`src/rtl/mac_header_inserter_if.sv`:
```
// Avalon-ST beat bundle with a ready/valid handshake.
// master drives the beat; slave returns ready.
interface mac_header_inserter_if #(
  parameter int DATA_WIDTH  = 32,
  parameter int EMPTY_WIDTH = 2
);
  logic [DATA_WIDTH-1:0]  data;
  logic                   valid;
  logic                   sop;
  logic                   eop;
  logic [EMPTY_WIDTH-1:0] empty;
  logic                   ready;

  modport master (
    output data,
    output valid,
    output sop,
    output eop,
    output empty,
    input  ready
  );

  modport slave (
    input  data,
    input  valid,
    input  sop,
    input  eop,
    input  empty,
    output ready
  );
endinterface

```
`src/rtl/mac_header_inserter.sv`:
```
// Transmit-path framer: prepends {dest, src} MAC header
// to each Avalon-ST packet from the payload engine.
module mac_header_inserter #(
  parameter int DATA_WIDTH     = 32,
  parameter int EMPTY_WIDTH    = 2,
  parameter int MAC_ADDR_WIDTH = 48,
  parameter int HEADER_SIZE    = 96
) (
  input  logic                      clk,
  input  logic                      rst,
  input  logic [MAC_ADDR_WIDTH-1:0] dest_mac_addr,
  input  logic [MAC_ADDR_WIDTH-1:0] source_mac_addr,
  mac_header_inserter_if.slave      in_st,
  mac_header_inserter_if.master     out_st,
  output logic [15:0]               pkt_count,
  output logic [15:0]               drop_count,
  output logic [15:0]               err_count
);

  localparam int HEADER_WORDS = HEADER_SIZE / DATA_WIDTH;
  localparam int CNT_W =
    (HEADER_WORDS > 1) ? $clog2(HEADER_WORDS) : 1;
  localparam logic [CNT_W-1:0] LAST_WORD =
    CNT_W'(HEADER_WORDS - 1);

  generate
    if ((HEADER_SIZE % DATA_WIDTH) != 0 ||
        HEADER_SIZE != 2 * MAC_ADDR_WIDTH) begin : g_bad_cfg
      $error("HEADER_SIZE must be 2*MAC and a DATA_WIDTH multiple");
    end
  endgenerate

  typedef enum logic [1:0] {
    IDLE,
    HEADER,
    HOLD,
    PAYLOAD
  } state_t;

  state_t                 state;
  state_t                 state_n;
  logic [CNT_W-1:0]       cnt;
  logic [CNT_W-1:0]       cnt_n;
  logic [HEADER_SIZE-1:0] hdr;
  logic [DATA_WIDTH-1:0]  hold_data;
  logic                   hold_eop;
  logic [EMPTY_WIDTH-1:0] hold_empty;

  logic latch;
  logic hdr_shift;
  logic drop_ev;
  logic err_ev;
  logic pkt_ev;

  always_comb begin
    state_n      = state;
    cnt_n        = cnt;
    latch        = 1'b0;
    hdr_shift    = 1'b0;
    drop_ev      = 1'b0;
    err_ev       = 1'b0;
    pkt_ev       = 1'b0;
    in_st.ready  = 1'b0;
    out_st.valid = 1'b0;
    out_st.data  = '0;
    out_st.sop   = 1'b0;
    out_st.eop   = 1'b0;
    out_st.empty = '0;
    unique case (state)
      IDLE: begin
        in_st.ready = 1'b1;
        if (in_st.valid) begin
          if (in_st.sop) begin
            latch   = 1'b1;
            cnt_n   = '0;
            state_n = HEADER;
          end else begin
            drop_ev = 1'b1;
          end
        end
      end
      HEADER: begin
        out_st.valid = 1'b1;
        out_st.data  = hdr[HEADER_SIZE-1 -: DATA_WIDTH];
        out_st.sop   = (cnt == '0);
        if (out_st.ready) begin
          hdr_shift = 1'b1;
          if (cnt == LAST_WORD) begin
            state_n = HOLD;
          end else begin
            cnt_n = cnt + CNT_W'(1);
          end
        end
      end
      HOLD: begin
        out_st.valid = 1'b1;
        out_st.data  = hold_data;
        out_st.eop   = hold_eop;
        out_st.empty = hold_eop ? hold_empty : '0;
        if (out_st.ready) begin
          if (hold_eop) begin
            pkt_ev  = 1'b1;
            state_n = IDLE;
          end else begin
            state_n = PAYLOAD;
          end
        end
      end
      PAYLOAD: begin
        in_st.ready  = out_st.ready;
        out_st.valid = in_st.valid;
        // gate with valid so an idle upstream never leaks X
        if (in_st.valid) begin
          out_st.data  = in_st.data;
          out_st.eop   = in_st.eop;
          out_st.empty = in_st.eop ? in_st.empty : '0;
          if (out_st.ready) begin
            err_ev = in_st.sop;
            if (in_st.eop) begin
              pkt_ev  = 1'b1;
              state_n = IDLE;
            end
          end
        end
      end
      default: state_n = IDLE;
    endcase
  end

  always_ff @(posedge clk or posedge rst) begin
    if (rst) begin
      state      <= IDLE;
      cnt        <= '0;
      hdr        <= '0;
      hold_data  <= '0;
      hold_eop   <= 1'b0;
      hold_empty <= '0;
    end else begin
      state <= state_n;
      cnt   <= cnt_n;
      if (latch) begin
        hdr        <= {dest_mac_addr, source_mac_addr};
        hold_data  <= in_st.data;
        hold_eop   <= in_st.eop;
        hold_empty <= in_st.empty;
      end else if (hdr_shift) begin
        hdr <= hdr << DATA_WIDTH;
      end
    end
  end

  always_ff @(posedge clk or posedge rst) begin
    if (rst) begin
      pkt_count  <= '0;
      drop_count <= '0;
      err_count  <= '0;
    end else begin
      if (pkt_ev) pkt_count <= pkt_count + 16'd1;
      if (drop_ev) drop_count <= drop_count + 16'd1;
      if (err_ev) err_count <= err_count + 16'd1;
    end
  end

endmodule

```
`src/flat_wrapper.sv`:
```
// flat-port wrapper written by rule: the top's interface ports become plain ports
module mac_header_inserter_flat 
#(
  parameter int DATA_WIDTH     = 32,
  parameter int EMPTY_WIDTH    = 2,
  parameter int MAC_ADDR_WIDTH = 48,
  parameter int HEADER_SIZE    = 96
)
  (clk, rst, dest_mac_addr, source_mac_addr, pkt_count, drop_count, err_count, in_st_data, in_st_valid, in_st_sop, in_st_eop, in_st_empty, in_st_ready, out_st_data, out_st_valid, out_st_sop, out_st_eop, out_st_empty, out_st_ready);
  mac_header_inserter_if #(.DATA_WIDTH(DATA_WIDTH), .EMPTY_WIDTH(EMPTY_WIDTH)) in_st_i ();
  mac_header_inserter_if #(.DATA_WIDTH(DATA_WIDTH), .EMPTY_WIDTH(EMPTY_WIDTH)) out_st_i ();
  input  logic clk;
  input  logic rst;
  input  logic [MAC_ADDR_WIDTH-1:0] dest_mac_addr;
  input  logic [MAC_ADDR_WIDTH-1:0] source_mac_addr;
  output logic [15:0] pkt_count;
  output logic [15:0] drop_count;
  output logic [15:0] err_count;
  input wire logic [$bits(in_st_i.data)-1:0] in_st_data;
  input wire logic [$bits(in_st_i.valid)-1:0] in_st_valid;
  input wire logic [$bits(in_st_i.sop)-1:0] in_st_sop;
  input wire logic [$bits(in_st_i.eop)-1:0] in_st_eop;
  input wire logic [$bits(in_st_i.empty)-1:0] in_st_empty;
  output wire logic [$bits(in_st_i.ready)-1:0] in_st_ready;
  output wire logic [$bits(out_st_i.data)-1:0] out_st_data;
  output wire logic [$bits(out_st_i.valid)-1:0] out_st_valid;
  output wire logic [$bits(out_st_i.sop)-1:0] out_st_sop;
  output wire logic [$bits(out_st_i.eop)-1:0] out_st_eop;
  output wire logic [$bits(out_st_i.empty)-1:0] out_st_empty;
  input wire logic [$bits(out_st_i.ready)-1:0] out_st_ready;
  assign in_st_i.data = in_st_data;
  assign in_st_i.valid = in_st_valid;
  assign in_st_i.sop = in_st_sop;
  assign in_st_i.eop = in_st_eop;
  assign in_st_i.empty = in_st_empty;
  assign in_st_ready = in_st_i.ready;
  assign out_st_data = out_st_i.data;
  assign out_st_valid = out_st_i.valid;
  assign out_st_sop = out_st_i.sop;
  assign out_st_eop = out_st_i.eop;
  assign out_st_empty = out_st_i.empty;
  assign out_st_i.ready = out_st_ready;
  mac_header_inserter #(.DATA_WIDTH(DATA_WIDTH), .EMPTY_WIDTH(EMPTY_WIDTH), .MAC_ADDR_WIDTH(MAC_ADDR_WIDTH), .HEADER_SIZE(HEADER_SIZE)) u_core (.clk(clk), .rst(rst), .dest_mac_addr(dest_mac_addr), .source_mac_addr(source_mac_addr), .in_st(in_st_i), .out_st(out_st_i), .pkt_count(pkt_count), .drop_count(drop_count), .err_count(err_count));
endmodule
```
`config.mk`:
```
export PLATFORM = asap7
export DESIGN_NAME = mac_header_inserter_flat
export DESIGN_NICKNAME = d
export VERILOG_FILES = /design/src/rtl/mac_header_inserter_if.sv /design/src/rtl/mac_header_inserter.sv /design/src/flat_wrapper.sv
export SDC_FILE = /design/constraint.sdc
export NUM_CORES = 1
export LEC_CHECK = 0
export BUFFER_PORTS_ARGS = -buffer_cell BUFx2_ASAP7_75t_R
export CORE_ASPECT_RATIO = 0.75
export CORE_MARGIN = 1
export CORE_UTILIZATION = 45
export CORNER = BC
export CTS_BUF_LIST = BUFx8_ASAP7_75t_R
export CTS_CLUSTER_DIAMETER = 5
export CTS_CLUSTER_SIZE = 30
export DETAILED_ROUTE_END_ITERATION = 10
export GPL_TIMING_DRIVEN = 0
export PLACE_DENSITY = 0.77
export SLEW_MARGIN = 15
export SYNTH_ARGS = -nofsm -noshare
export SYNTH_HDL_FRONTEND = slang
export SYNTH_SLANG_ARGS = --single-unit
export TNS_END_PERCENT = 30
```
`constraint.sdc`:
```
# times in ps, capacitances in fF
create_clock -name clk -period 630 [get_ports clk]
set_clock_uncertainty 10 [all_clocks]
set_input_delay 189 -clock clk [delete_from_list [all_inputs] [get_ports clk]]
set_output_delay 189 -clock clk [all_outputs]
set_load 5 [all_outputs]
```
==> reports/results.ini, run 1 <==
[die]
die_x_um=22.17
rows=55
pin_count=222
core_um2=299.1
die-area_um2=379.8
die_h_um=17.13
initial_core_util_pct=45.92

[worst_setup_path]
r2r_slack_ps=377
path_class=input pin to output pin
path_cells=BUFx2 > INVx1 > BUFx2 > OR3x1 > OA21x2 > OAI22x1 > BUFx2
cp_slowest_stage_delay_ps=30
startpoint_type=input pin
reg2reg_depth=7
crit_buf_inv=4
r2r_end=u_core.drop_count[14]
reg2reg_from=u_core.state[1]
slowest_stage=BUFx2
crit_family=buffers and inverters
worstPathMaxFanout=10
cp.required_ps=431
cp-end-kind=output pin
cp.depth=7
cp_common_cell=BUFx2
arrival_ps=335

[synth]
synth-main-ff-cell=DFFASRHQNx1
yosys_warnings=1
synth_seq_area_share_pct=50.51
yosys.cell_types.count=27
yosys_register_bits=183
synth_area_um2=137.3
netlist_instances=929
avgSynthCellArea_um2=0.1478
async_flop_share_pct=100.0

[global_route]
grtUsageTotal_pct=10.61
grtUsagem3_pct=18.99
grt_use_m2_pct=26.01
gr-usage-m4_pct=3.587
busiest_layer=M2
grt_pass1_wl_um=5049
grt_max_degree=46
overflow=0
grt_pass1_vias=9334

[worst_hold_path]
min_from=u_core.err_count[15]
min_path_cells=2
worstHoldEndpoint=u_core.err_count[15]
hold_path.class=flop to flop

[drt]
vias_per_cell=6.939
routed_wl_um=3327
dr.pass1.iters=4
wl_per_cell_um=2.253
drt_iter0_markers=195
route.detailed.drc=0
vias=10249
ant_nets=0

[placed_design]
placed_cell_area_um2=165.9
dp.cells=1445
port_buffers=220
dp_hpwl_um=2641
gp_congestion=0.5586

[clock_tree]
clock-root-buffer=BUFx8
clkLatencyLatePin_ps=51
cts_buffers=17
hold_buffers=0
cts_resized=0
cts_tree=done
clockBufferDepth=2
clk_pin_slew_ps=17
clock_sinks=183
cts_setup_buffers=0
cts_max_level=4

[power_and_ir_drop]
power.leakage_nw=79.79
comb_power_share_pct=49.8
peakVddDrop_uv=3414
power.density_mw_per_mm2=13180
p_int_mw=1.370
pwr-share-seq_pct=35.9
p_sw_mw=0.8924
clkPwrFrac_pct=14.3
swShare_pct=39.45

[timing]
fmax_mhz=1874
setup_viol=0
worst_pin_slew_ps=93.28
rsz0062_at_grt=false
fin_crit_ps=533.6
finalCritPeriodShare_pct=84.70
slew_viol_final=0
hold_viol=0
slew-limit-headroom_pct=70.85

[layout]
fin_util_pct=57.37
nets=1490
fin_cells=1477
final_area_um2=171.6
drive_above_1_share_pct=36.94
antenna_cells=0
synthToLayoutAreaGrowth_pct=24.95

[status]
status=completed

[flow_run]
cap_violations=0

-- registers in the layout (all words and copies together), names as in the netlist --
signal,cells
u_core.hdr,96
u_core.pkt_count,16
u_core.state,2
u_core.hold_data,32
u_core.hold_eop,1
u_core.cnt,2
u_core.hold_empty,2
u_core.drop_count,16
u_core.err_count,16
-- worst max path at each step --
stage,start,endpoint,slack [ps]
after floorplan,rst,u_core.cnt[0],86
after global placement,rst,u_core.hold_data[13],-27
after detailed placement,in_st_valid,out_st_data[14],99
after CTS,in_st_valid,out_st_data[14],98
after global routing,in_st_valid,out_st_data[14],92
final,in_st_valid,out_st_data[20],96
-- final cells by class --
type | count | area [um2]
timing repair buffer | 224 | 17.32
sequential | 183 | 69.37
tie | 183 | 8.004
clock buffer | 18 | 3.149
inverter | 153 | 6.721
multi-input combinational | 527 | 56.26
clock inverter | 14 | 2.595
fill | 1667 | 127.5
buffer | 65 | 4.972
tap | 110 | 3.208
-- per-stage QoR --
| stage | setup TNS, ps | worst slack, ps | power (mW) | hold slack, ps |
|---|---|---|---|---|
| finish | 0 | 96.42 | 2.262 | 31.98 |
| global route | 0 | 91.53 | 2.330 | 33.16 |
| CTS | 0 | 98.22 | 2.264 | 32.44 |
| detailed placement | 0 | 99.01 | 1.942 | 31.98 |
| global placement | -2438 | -26.88 | 1.937 | 31.78 |
| floorplan | 0 | 85.84 | 1.721 | 30.58 |
-- power groups by stage --
| stage | clock, mW | combinational [mW] | sequential, mW |
|---|---|---|---|
| after floorplan | 0 | 0.923 | 0.798 |
| after global placement | 0 | 1.11 | 0.826 |
| after detailed placement | 0 | 1.12 | 0.818 |
| after CTS | 0.326 | 1.13 | 0.809 |
| after global routing | 0.339 | 1.17 | 0.820 |
| final | 0.323 | 1.13 | 0.812 |
-- cells in the mapped netlist (3+ instances only) --
library cell,n,area share [%]
AND3x1,6,0.38
OAI22x1,31,3.3
AO21x1,70,4.5
OAI21x1,8,0.68
NAND2x1,99,6.3
BUFx2,61,3.2
OR5x1,11,0.93
AND2x2,8,0.51
AO22x1,32,3.1
DFFASRHQNx1,183,51
OR3x1,53,3.4
INVx1,153,4.9
OA21x2,69,5.1
BUFx6f,3,0.32
XNOR2x1,3,0.38
XNOR2x2,38,4.4
OR4x1,9,0.67
AO32x1,5,0.42
NOR2x1,10,0.64
OR2x2,5,0.32
OA211x2,64,5.4
-- worst min-delay path, delay by kind of cell, from the launching register on --
| kind | cells | cell delay (ps) |
|---|---|---|
| buffers and inverters | 1 | 9 |
| DFF | 1 | 39 |
| xor gates and xnor gates | 1 | 7 |
-- cells in the final DEF (no fill, tap or decap), types with 3 or more instances in the layout --
master,instances
AND2x2,8
AND3x1,6
AO21x1,70
AO22x1,32
AO32x1,5
BUFx16f,4
BUFx2,281
BUFx6f,3
BUFx8,18
CKINVDCx6p67,3
DFFASRHQNx1,183
INVx1,154
NAND2x1,99
NOR2x1,10
OA211x2,64
OA21x2,69
OAI21x1,8
OAI22x1,31
OR2x2,5
OR3x1,53
OR4x1,9
OR5x1,11
TIEHIx1,183
XNOR2x1,3
XNOR2x2,38
-- metal layers --
layer  routed length (um)  part of all wire [%]
M6                      0                     0
M5                    195                   5.9
M3                   1482                    45
M4                    387                    12
M2                   1262                    38
M7                      0                     0
-- cells by family after synthesis --
group	after synthesis	synth area share (%)
flops	183	50.51
other cells	1	0.03185
buf+inv	218	8.493
compound gates	281	22.64
simple gates	205	13.50
xor+xnor	41	4.820
Power figures use the tool's default switching activity.
==> run 2, diff against run 1 <==
- ABC_AREA: unset -> 1
- PLACE_DENSITY: 0.77 -> 0.79
- clock period: 630 -> 445 ps (I/O delays scaled with it)
==> run 2 against run 1 <==
Sequential cell count stayed put. Global-route usage is 0.17 points higher. Power is 31% higher. Clock-buffer cell count is 2 higher.
==> reports/results.ini, run 2 <==
[status]
status=completed  ; unchanged

[layout]
fill_cells=1675  ; was 1667
synthToLayoutAreaGrowth_pct=22.56  ; was 24.95%
fin_cells=1530  ; was 1477
drive_above_1_share_pct=28.74  ; was 36.94%
largest_reg_flops=96  ; unchanged
antenna_cells=0  ; unchanged
final_cell_mix=BUFx2, DFFASRHQNx1, TIEHIx1, INVx1, NOR2x1  ; was BUFx2, DFFASRHQNx1, TIEHIx1, INVx1, NAND2x1
nets=1540  ; was 1490
fin_util_pct=55.73  ; was 57.37%
final_area_um2=176.4  ; was 171.6 um2
layout_commonest_cell=BUFx2  ; unchanged
largest_registers=u_core.hdr (96), u_core.hold_data (32)  ; unchanged
regMostFlops=u_core.hdr  ; unchanged

[clock_tree]
clkLatencyLatePin_ps=51  ; about the same
clk_pin_slew_ps=15  ; was 17 ps
clock-root-buffer=BUFx8  ; unchanged
cts_setup_buffers=0  ; unchanged
cts_tree=done  ; unchanged
clockBufferDepth=2  ; unchanged
clock_sinks=183  ; unchanged
cts_buffers=17  ; unchanged
cts_resized=0  ; unchanged
hold_buffers=0  ; unchanged
cts_max_level=4  ; unchanged

[worst_setup_path]
r2r_end=u_core.pkt_count[9]  ; was u_core.drop_count[14]
cp_slowest_stage_delay_ps=65  ; was 30 ps
cp-end-kind=output pin  ; unchanged
r2r_slack_ps=211  ; was 377 ps
path_cells=INVx2 > NAND2x1 > BUFx2 > NOR2x1 > AO221x1 > BUFx2  ; was BUFx2 > INVx1 > BUFx2 > OR3x1 > OA21x2 > OAI22x1 > BUFx2
cp_common_cell=BUFx2  ; unchanged
cp-startpoint=u_core.state[1]  ; was in_st_valid
reg2reg_depth=6  ; was 7
crit_family=buffers and inverters  ; unchanged
cp.required_ps=302  ; was 431 ps
worstSetupEndpoint=out_st_data[28]  ; was out_st_data[20]
startpoint_type=flop  ; was input pin
cp.depth=6  ; was 7
reg2reg_from=u_core.state[1]  ; unchanged
arrival_ps=286  ; was 335 ps
path_class=flop to output pin  ; was input pin to output pin
slowest_stage=DFFASRHQNx1  ; was BUFx2
worstPathMaxFanout=10  ; unchanged
crit_buf_inv=3  ; was 4

[drt]
dr.pass1.iters=4  ; unchanged
vias=10883  ; was 10.25k
ant_nets=0  ; unchanged
route.detailed.drc=0  ; unchanged
vias_per_cell=7.113  ; was 6.939
route.m4.wl_um=453  ; was 387 um
m3_length_um=1521  ; was 1482 um
routed_wl_um=3533  ; was 3327 um
wl_m2_um=1344  ; was 1262 um
wl_per_cell_um=2.309  ; was 2.253 um
drt_iter0_markers=321  ; was 195

[power_and_ir_drop]
power.density_mw_per_mm2=16820  ; was 13180 mW/mm2
p_total_mw=2.968  ; was 2.262 mW
peakVddDrop_uv=4678  ; was 3414 uV
power.leakage_nw=82.75  ; was 79.79 nW

[timing]
slew_viol_final=0  ; unchanged
setup_viol=0  ; unchanged
rsz0062_at_grt=false  ; unchanged
slew-limit-headroom_pct=54.67  ; was 70.85%
finalCritPeriodShare_pct=96.59
hold_ws_ps=33.82  ; was 31.98 ps
fmax_mhz=2327
hold_viol=0  ; unchanged
finalSetupTns_ps=0  ; unchanged
layout_setup_ws_ps=15.17  ; was 96.42 ps
fin_crit_ps=429.8
worst_pin_slew_ps=145.1  ; was 93.28 ps

[synth]
async_flop_share_pct=100.0  ; unchanged
yosys_warnings=1  ; unchanged
yosys_register_bits=183  ; unchanged
synth_top_area_share_pct=48.19  ; was 50.51%
synth-main-ff-cell=DFFASRHQNx1  ; unchanged
avgSynthCellArea_um2=0.1469  ; was 0.1478 um2
synth_area_leaders=DFFASRHQNx1, NOR2x1, AO221x1  ; was DFFASRHQNx1, NAND2x1, OA211x2
synth_seq_area_share_pct=48.19  ; was 50.51%
yosys.cell_types.count=29  ; was 27
synth_common_cells=DFFASRHQNx1, INVx1, NOR2x1  ; was DFFASRHQNx1, INVx1, NAND2x1
synth_top_cell_by_area=DFFASRHQNx1  ; unchanged
synth.most_common_cell=DFFASRHQNx1  ; unchanged
netlist_instances=980  ; was 929
synth_area_um2=144.0  ; was 137.3 um2

[placed_design]
placed_cell_area_um2=172.1  ; was 165.9 um2
dpl_worst_slack_ps=45.22  ; was 99.01 ps
dp_hpwl_um=2738  ; was 2641 um
dp.cells=1499  ; was 1445
port_buffers=221  ; was 220
gp_congestion=0.5790  ; was 0.5586

[global_route]
grt_max_degree=82  ; was 46
grt_pass1_wl_um=5335  ; was 5049 um
grt_pass1_vias=10107  ; was 9334
grtUsageTotal_pct=10.78  ; was 10.61%
overflow=0  ; unchanged

[die]
die-area_um2=396.2  ; was 379.8 um2
rows=57  ; was 55
die_h_um=17.49  ; was 17.13 um
core_um2=316.6  ; was 299.1 um2
pin_count=222  ; unchanged
die_x_um=22.65  ; was 22.17 um
initial_core_util_pct=45.47  ; was 45.92%

[flow_run]
cap_violations=0  ; unchanged

[worst_hold_path]
hold_path.class=flop to flop  ; unchanged

[run 2: cell types whose count changed in the layout (fill, tap and decap cells not counted), sizes merged, moves of 22 or more]
cell,before,now
AND2,8,41
AO22,32,63
AO221,0,65
INV,161,187
NAND2,100,59
NOR2,10,131
OA21,69,5
OA211,64,0
OAI22,31,0
OR3,53,0
OR4,9,31
XNOR2,41,0
XOR2,0,33
[run 2: kinds of logic (layout without fill, tap and decap cells)]
group	count (synthesis)	after routing	synth area share [%]
XOR/XNOR	33	33	3.697
buffers and inverters	232	486	8.477
flip-flops	183	183	48.19
AO/OA/AOI/OAI	235	235	19.38
AND/OR/NAND/NOR	296	296	20.22
other	1	183	0.03038
[run 2: worst min-delay path by stage]
stage                                   start                  end  slack, ps  cells after the start
after floorplan           u_core.err_count[9]  u_core.err_count[9]         31                      1
after global placement    u_core.err_count[9]  u_core.err_count[9]         33                      1
after detailed placement  u_core.err_count[9]  u_core.err_count[9]         33                      1
after CTS                 u_core.err_count[9]  u_core.err_count[9]         34                      1
after global routing      u_core.err_count[9]  u_core.err_count[9]         36                      1
final                     u_core.err_count[9]  u_core.err_count[9]         34                      1
[run 2: final cells by class]
class	count	area, um2	share of cell area [%]
flip-flops and latches	183	69.37	39.32
repair buffers	223	16.75	9.494
multi-input cells	564	62.34	35.33
tie cells	183	8.004	4.536
clock inverters	11	0.8894	0.5040
plain buffers	56	4.432	2.512
inverters	176	7.829	4.437
well taps	114	3.324	1.884
clock buffers	20	3.499	1.983
[run 2: power breakdown]
part           leakage [nW]  switching [mW]  internal, mW  total, mW
clock network          3.68           0.232         0.216      0.448
logic                  58.2           0.829         0.588       1.42
registers              20.9           0.144         0.959       1.10
total                  82.7            1.21          1.76       2.97
[run 2: layer usage]
layer	global-route usage [%]	vias to the layer above	part of all wire (%)
M2	26.79	5995	38
M6	0	0	0
M7	0	-	0
M5	4.277	0	6.0
M3	18.81	835	43
M1	-	3909	-
M4	3.842	144	13
==> run 3, diff against run 2 <==
- CORE_UTILIZATION: 45 -> 50
- PLACE_DENSITY: 0.79 -> 0.85
==> run 3 against run 2 <==
Setup slack improved by 9.1 ps. Sequential cell count unchanged. Register-to-register slack about the same. Hold slack lost 0.59 ps. Final area hardly changed. Power shrank 0.36%. Die area decreased by 9.0%. Largest cell class unchanged.
==> reports/results.ini, run 3 (synthesized netlist as in run 2, its figures left out) <==
[status]
status=completed  ; unchanged

[clock_tree]
hold_buffers=0  ; unchanged
clockBufferDepth=2  ; unchanged
cts_max_level=4  ; unchanged
clk_pin_slew_ps=15  ; about the same
cts_tree=done  ; unchanged
cts_resized=0  ; unchanged
cts_setup_buffers=0  ; unchanged
clock_sinks=183  ; unchanged
cts_buffers=17  ; unchanged
clkLatencyLatePin_ps=50  ; was 51 ps
clock-root-buffer=BUFx8  ; unchanged

[global_route]
grt_pass1_wl_um=5246  ; was 5335 um
overflow=0  ; unchanged
grtUsageTotal_pct=11.51  ; was 10.78%
grt_pass1_vias=10116  ; was 10.11k
grt_max_degree=67  ; was 82

[layout]
final_cell_mix=BUFx2, DFFASRHQNx1, TIEHIx1, INVx1, NOR2x1  ; unchanged
synthToLayoutAreaGrowth_pct=22.54  ; was 22.56%
largest_reg_flops=96  ; unchanged
largest_registers=u_core.hdr (96), u_core.hold_data (32)  ; unchanged
layout_commonest_cell=BUFx2  ; unchanged
fin_cells=1525  ; was 1530
drive_above_1_share_pct=28.51  ; was 28.74%
regMostFlops=u_core.hdr  ; unchanged
final_area_um2=176.4  ; about the same
antenna_cells=0  ; unchanged
fill_cells=1516  ; was 1675
nets=1540  ; unchanged

[timing]
rsz0062_at_grt=false  ; unchanged
finalCritPeriodShare_pct=94.55  ; was 96.59%
hold_viol=0  ; unchanged
fmax_mhz=2377  ; was 2327 MHz
fin_crit_ps=420.8  ; was 429.8 ps
slew_viol_final=0  ; unchanged
finalSetupTns_ps=0  ; unchanged
slew-limit-headroom_pct=42.51  ; was 54.67%
setup_viol=0  ; unchanged
worst_pin_slew_ps=184.0  ; was 145.1 ps

[worst_setup_path]
cp-end-kind=output pin  ; unchanged
cp_slowest_stage_delay_ps=64  ; was 65 ps
path_cells=INVx2 > NAND2x1 > BUFx2 > NOR2x1 > AO221x1 > BUFx2  ; unchanged
reg2reg_depth=6  ; unchanged
reg2reg_from=u_core.state[1]  ; unchanged
worstPathMaxFanout=10  ; unchanged
cp_common_cell=BUFx2  ; unchanged
cp.required_ps=302  ; about the same
r2r_end=u_core.pkt_count[9]  ; unchanged
path_class=flop to output pin  ; unchanged
slowest_stage=DFFASRHQNx1  ; unchanged
cp-startpoint=u_core.state[1]  ; unchanged
r2r_slack_ps=211  ; about the same
startpoint_type=flop  ; unchanged
arrival_ps=277  ; was 286 ps

[drt]
wl_per_cell_um=2.249  ; was 2.309 um
dr.pass1.iters=4  ; unchanged
vias=10926  ; was 10.88k
route.detailed.drc=0  ; unchanged
ant_nets=0  ; unchanged
drt_iter0_markers=245  ; was 321
routed_wl_um=3429  ; was 3533 um
vias_per_cell=7.165  ; was 7.113

[worst_hold_path]
worstHoldEndpoint=u_core.err_count[9]  ; unchanged
min_path_cells=1  ; unchanged
hold_path.class=flop to flop  ; unchanged
min_from=u_core.err_count[9]  ; unchanged

[placed_design]
port_buffers=221  ; unchanged
dp_hpwl_um=2673  ; was 2738 um
gp_congestion=0.5896  ; was 0.5790
dp.cells=1493  ; was 1499
placed_cell_area_um2=171.9  ; was 172.1 um2

[die]
core_um2=285.0  ; was 316.6 um2
die_x_um=21.59  ; was 22.65 um
die_h_um=16.70  ; was 17.49 um
rows=54  ; was 57
die-area_um2=360.5  ; was 396.2 um2
initial_core_util_pct=50.51  ; was 45.47%
pin_count=222  ; unchanged

[power_and_ir_drop]
power.leakage_nw=82.65  ; was 82.75 nW
peakVddDrop_uv=4256  ; was 4678 uV
power.density_mw_per_mm2=16760  ; was 16820 mW/mm2

[flow_run]
cap_violations=0  ; unchanged

==> run 3: worst max path at each step <==
stage / end / slack, ps / cells past startpoint
final: out_st_data[30] / 24 / 6
after global routing: out_st_data[24] / 12 / 6
after CTS: out_st_data[29] / 23 / 6
after detailed placement: out_st_data[29] / 49 / 5
after global placement: out_st_data[29] / 49 / 5
after floorplan: out_st_data[10] / 98 / 3
==> run 3: final cells by class <==
class	count	area (um2)	share of cell area (%)
flip-flops and latches	183	69.37	39.32
repair buffers	223	16.75	9.496
plain buffers	56	4.432	2.512
well taps	108	3.149	1.785
multi-input cells	564	62.34	35.34
clock buffers	19	3.324	1.884
clock inverters	13	1.210	0.6860
inverters	176	7.829	4.438
tie cells	183	8.004	4.537
==> run 3: critical path: cells and delay by family, from the launching register on <==
| kind | cells | cell delay (ps) |
|---|---|---|
| flops | 1 | 64 |
| compound gates | 1 | 25 |
| simple gates | 2 | 50 |
| buf+inv | 3 | 87 |
==> run 3: power breakdown <==
group / switching (mW) / internal [mW] / total (mW)
registers: 0.144 / 0.959 / 1.10
clock network: 0.231 / 0.208 / 0.439
logic: 0.827 / 0.588 / 1.42
total: 1.20 / 1.75 / 2.96
==> run 3: per-layer routing <==
| metal | part of all wire [%] | wire length [um] | vias up | track usage, % |
|---|---|---|---|---|
| M7 | 0 | 0 | - | 0 |
| M6 | 0 | 0 | 2 | 0 |
| M5 | 6.0 | 205 | 4 | 4.524 |
| M4 | 16 | 557 | 159 | 4.388 |
| M3 | 44 | 1492 | 975 | 20.41 |
| M2 | 34 | 1173 | 5876 | 28.13 |
| M1 | - | - | 3910 | - |
==> run 3: metrics by stage <==
stage               utilization, %  total power, mW  worst slack [ps]  hold slack, ps
finish                       61.90            2.957             24.25           33.23
global route                 61.90            3.049             12.05           35.13
CTS                          61.90            2.957             22.92           33.10
detailed placement           60.31            2.524             48.79           32.93
global placement             60.07            2.504             49.11           32.41
floorplan                        -            2.231             97.88           31.05
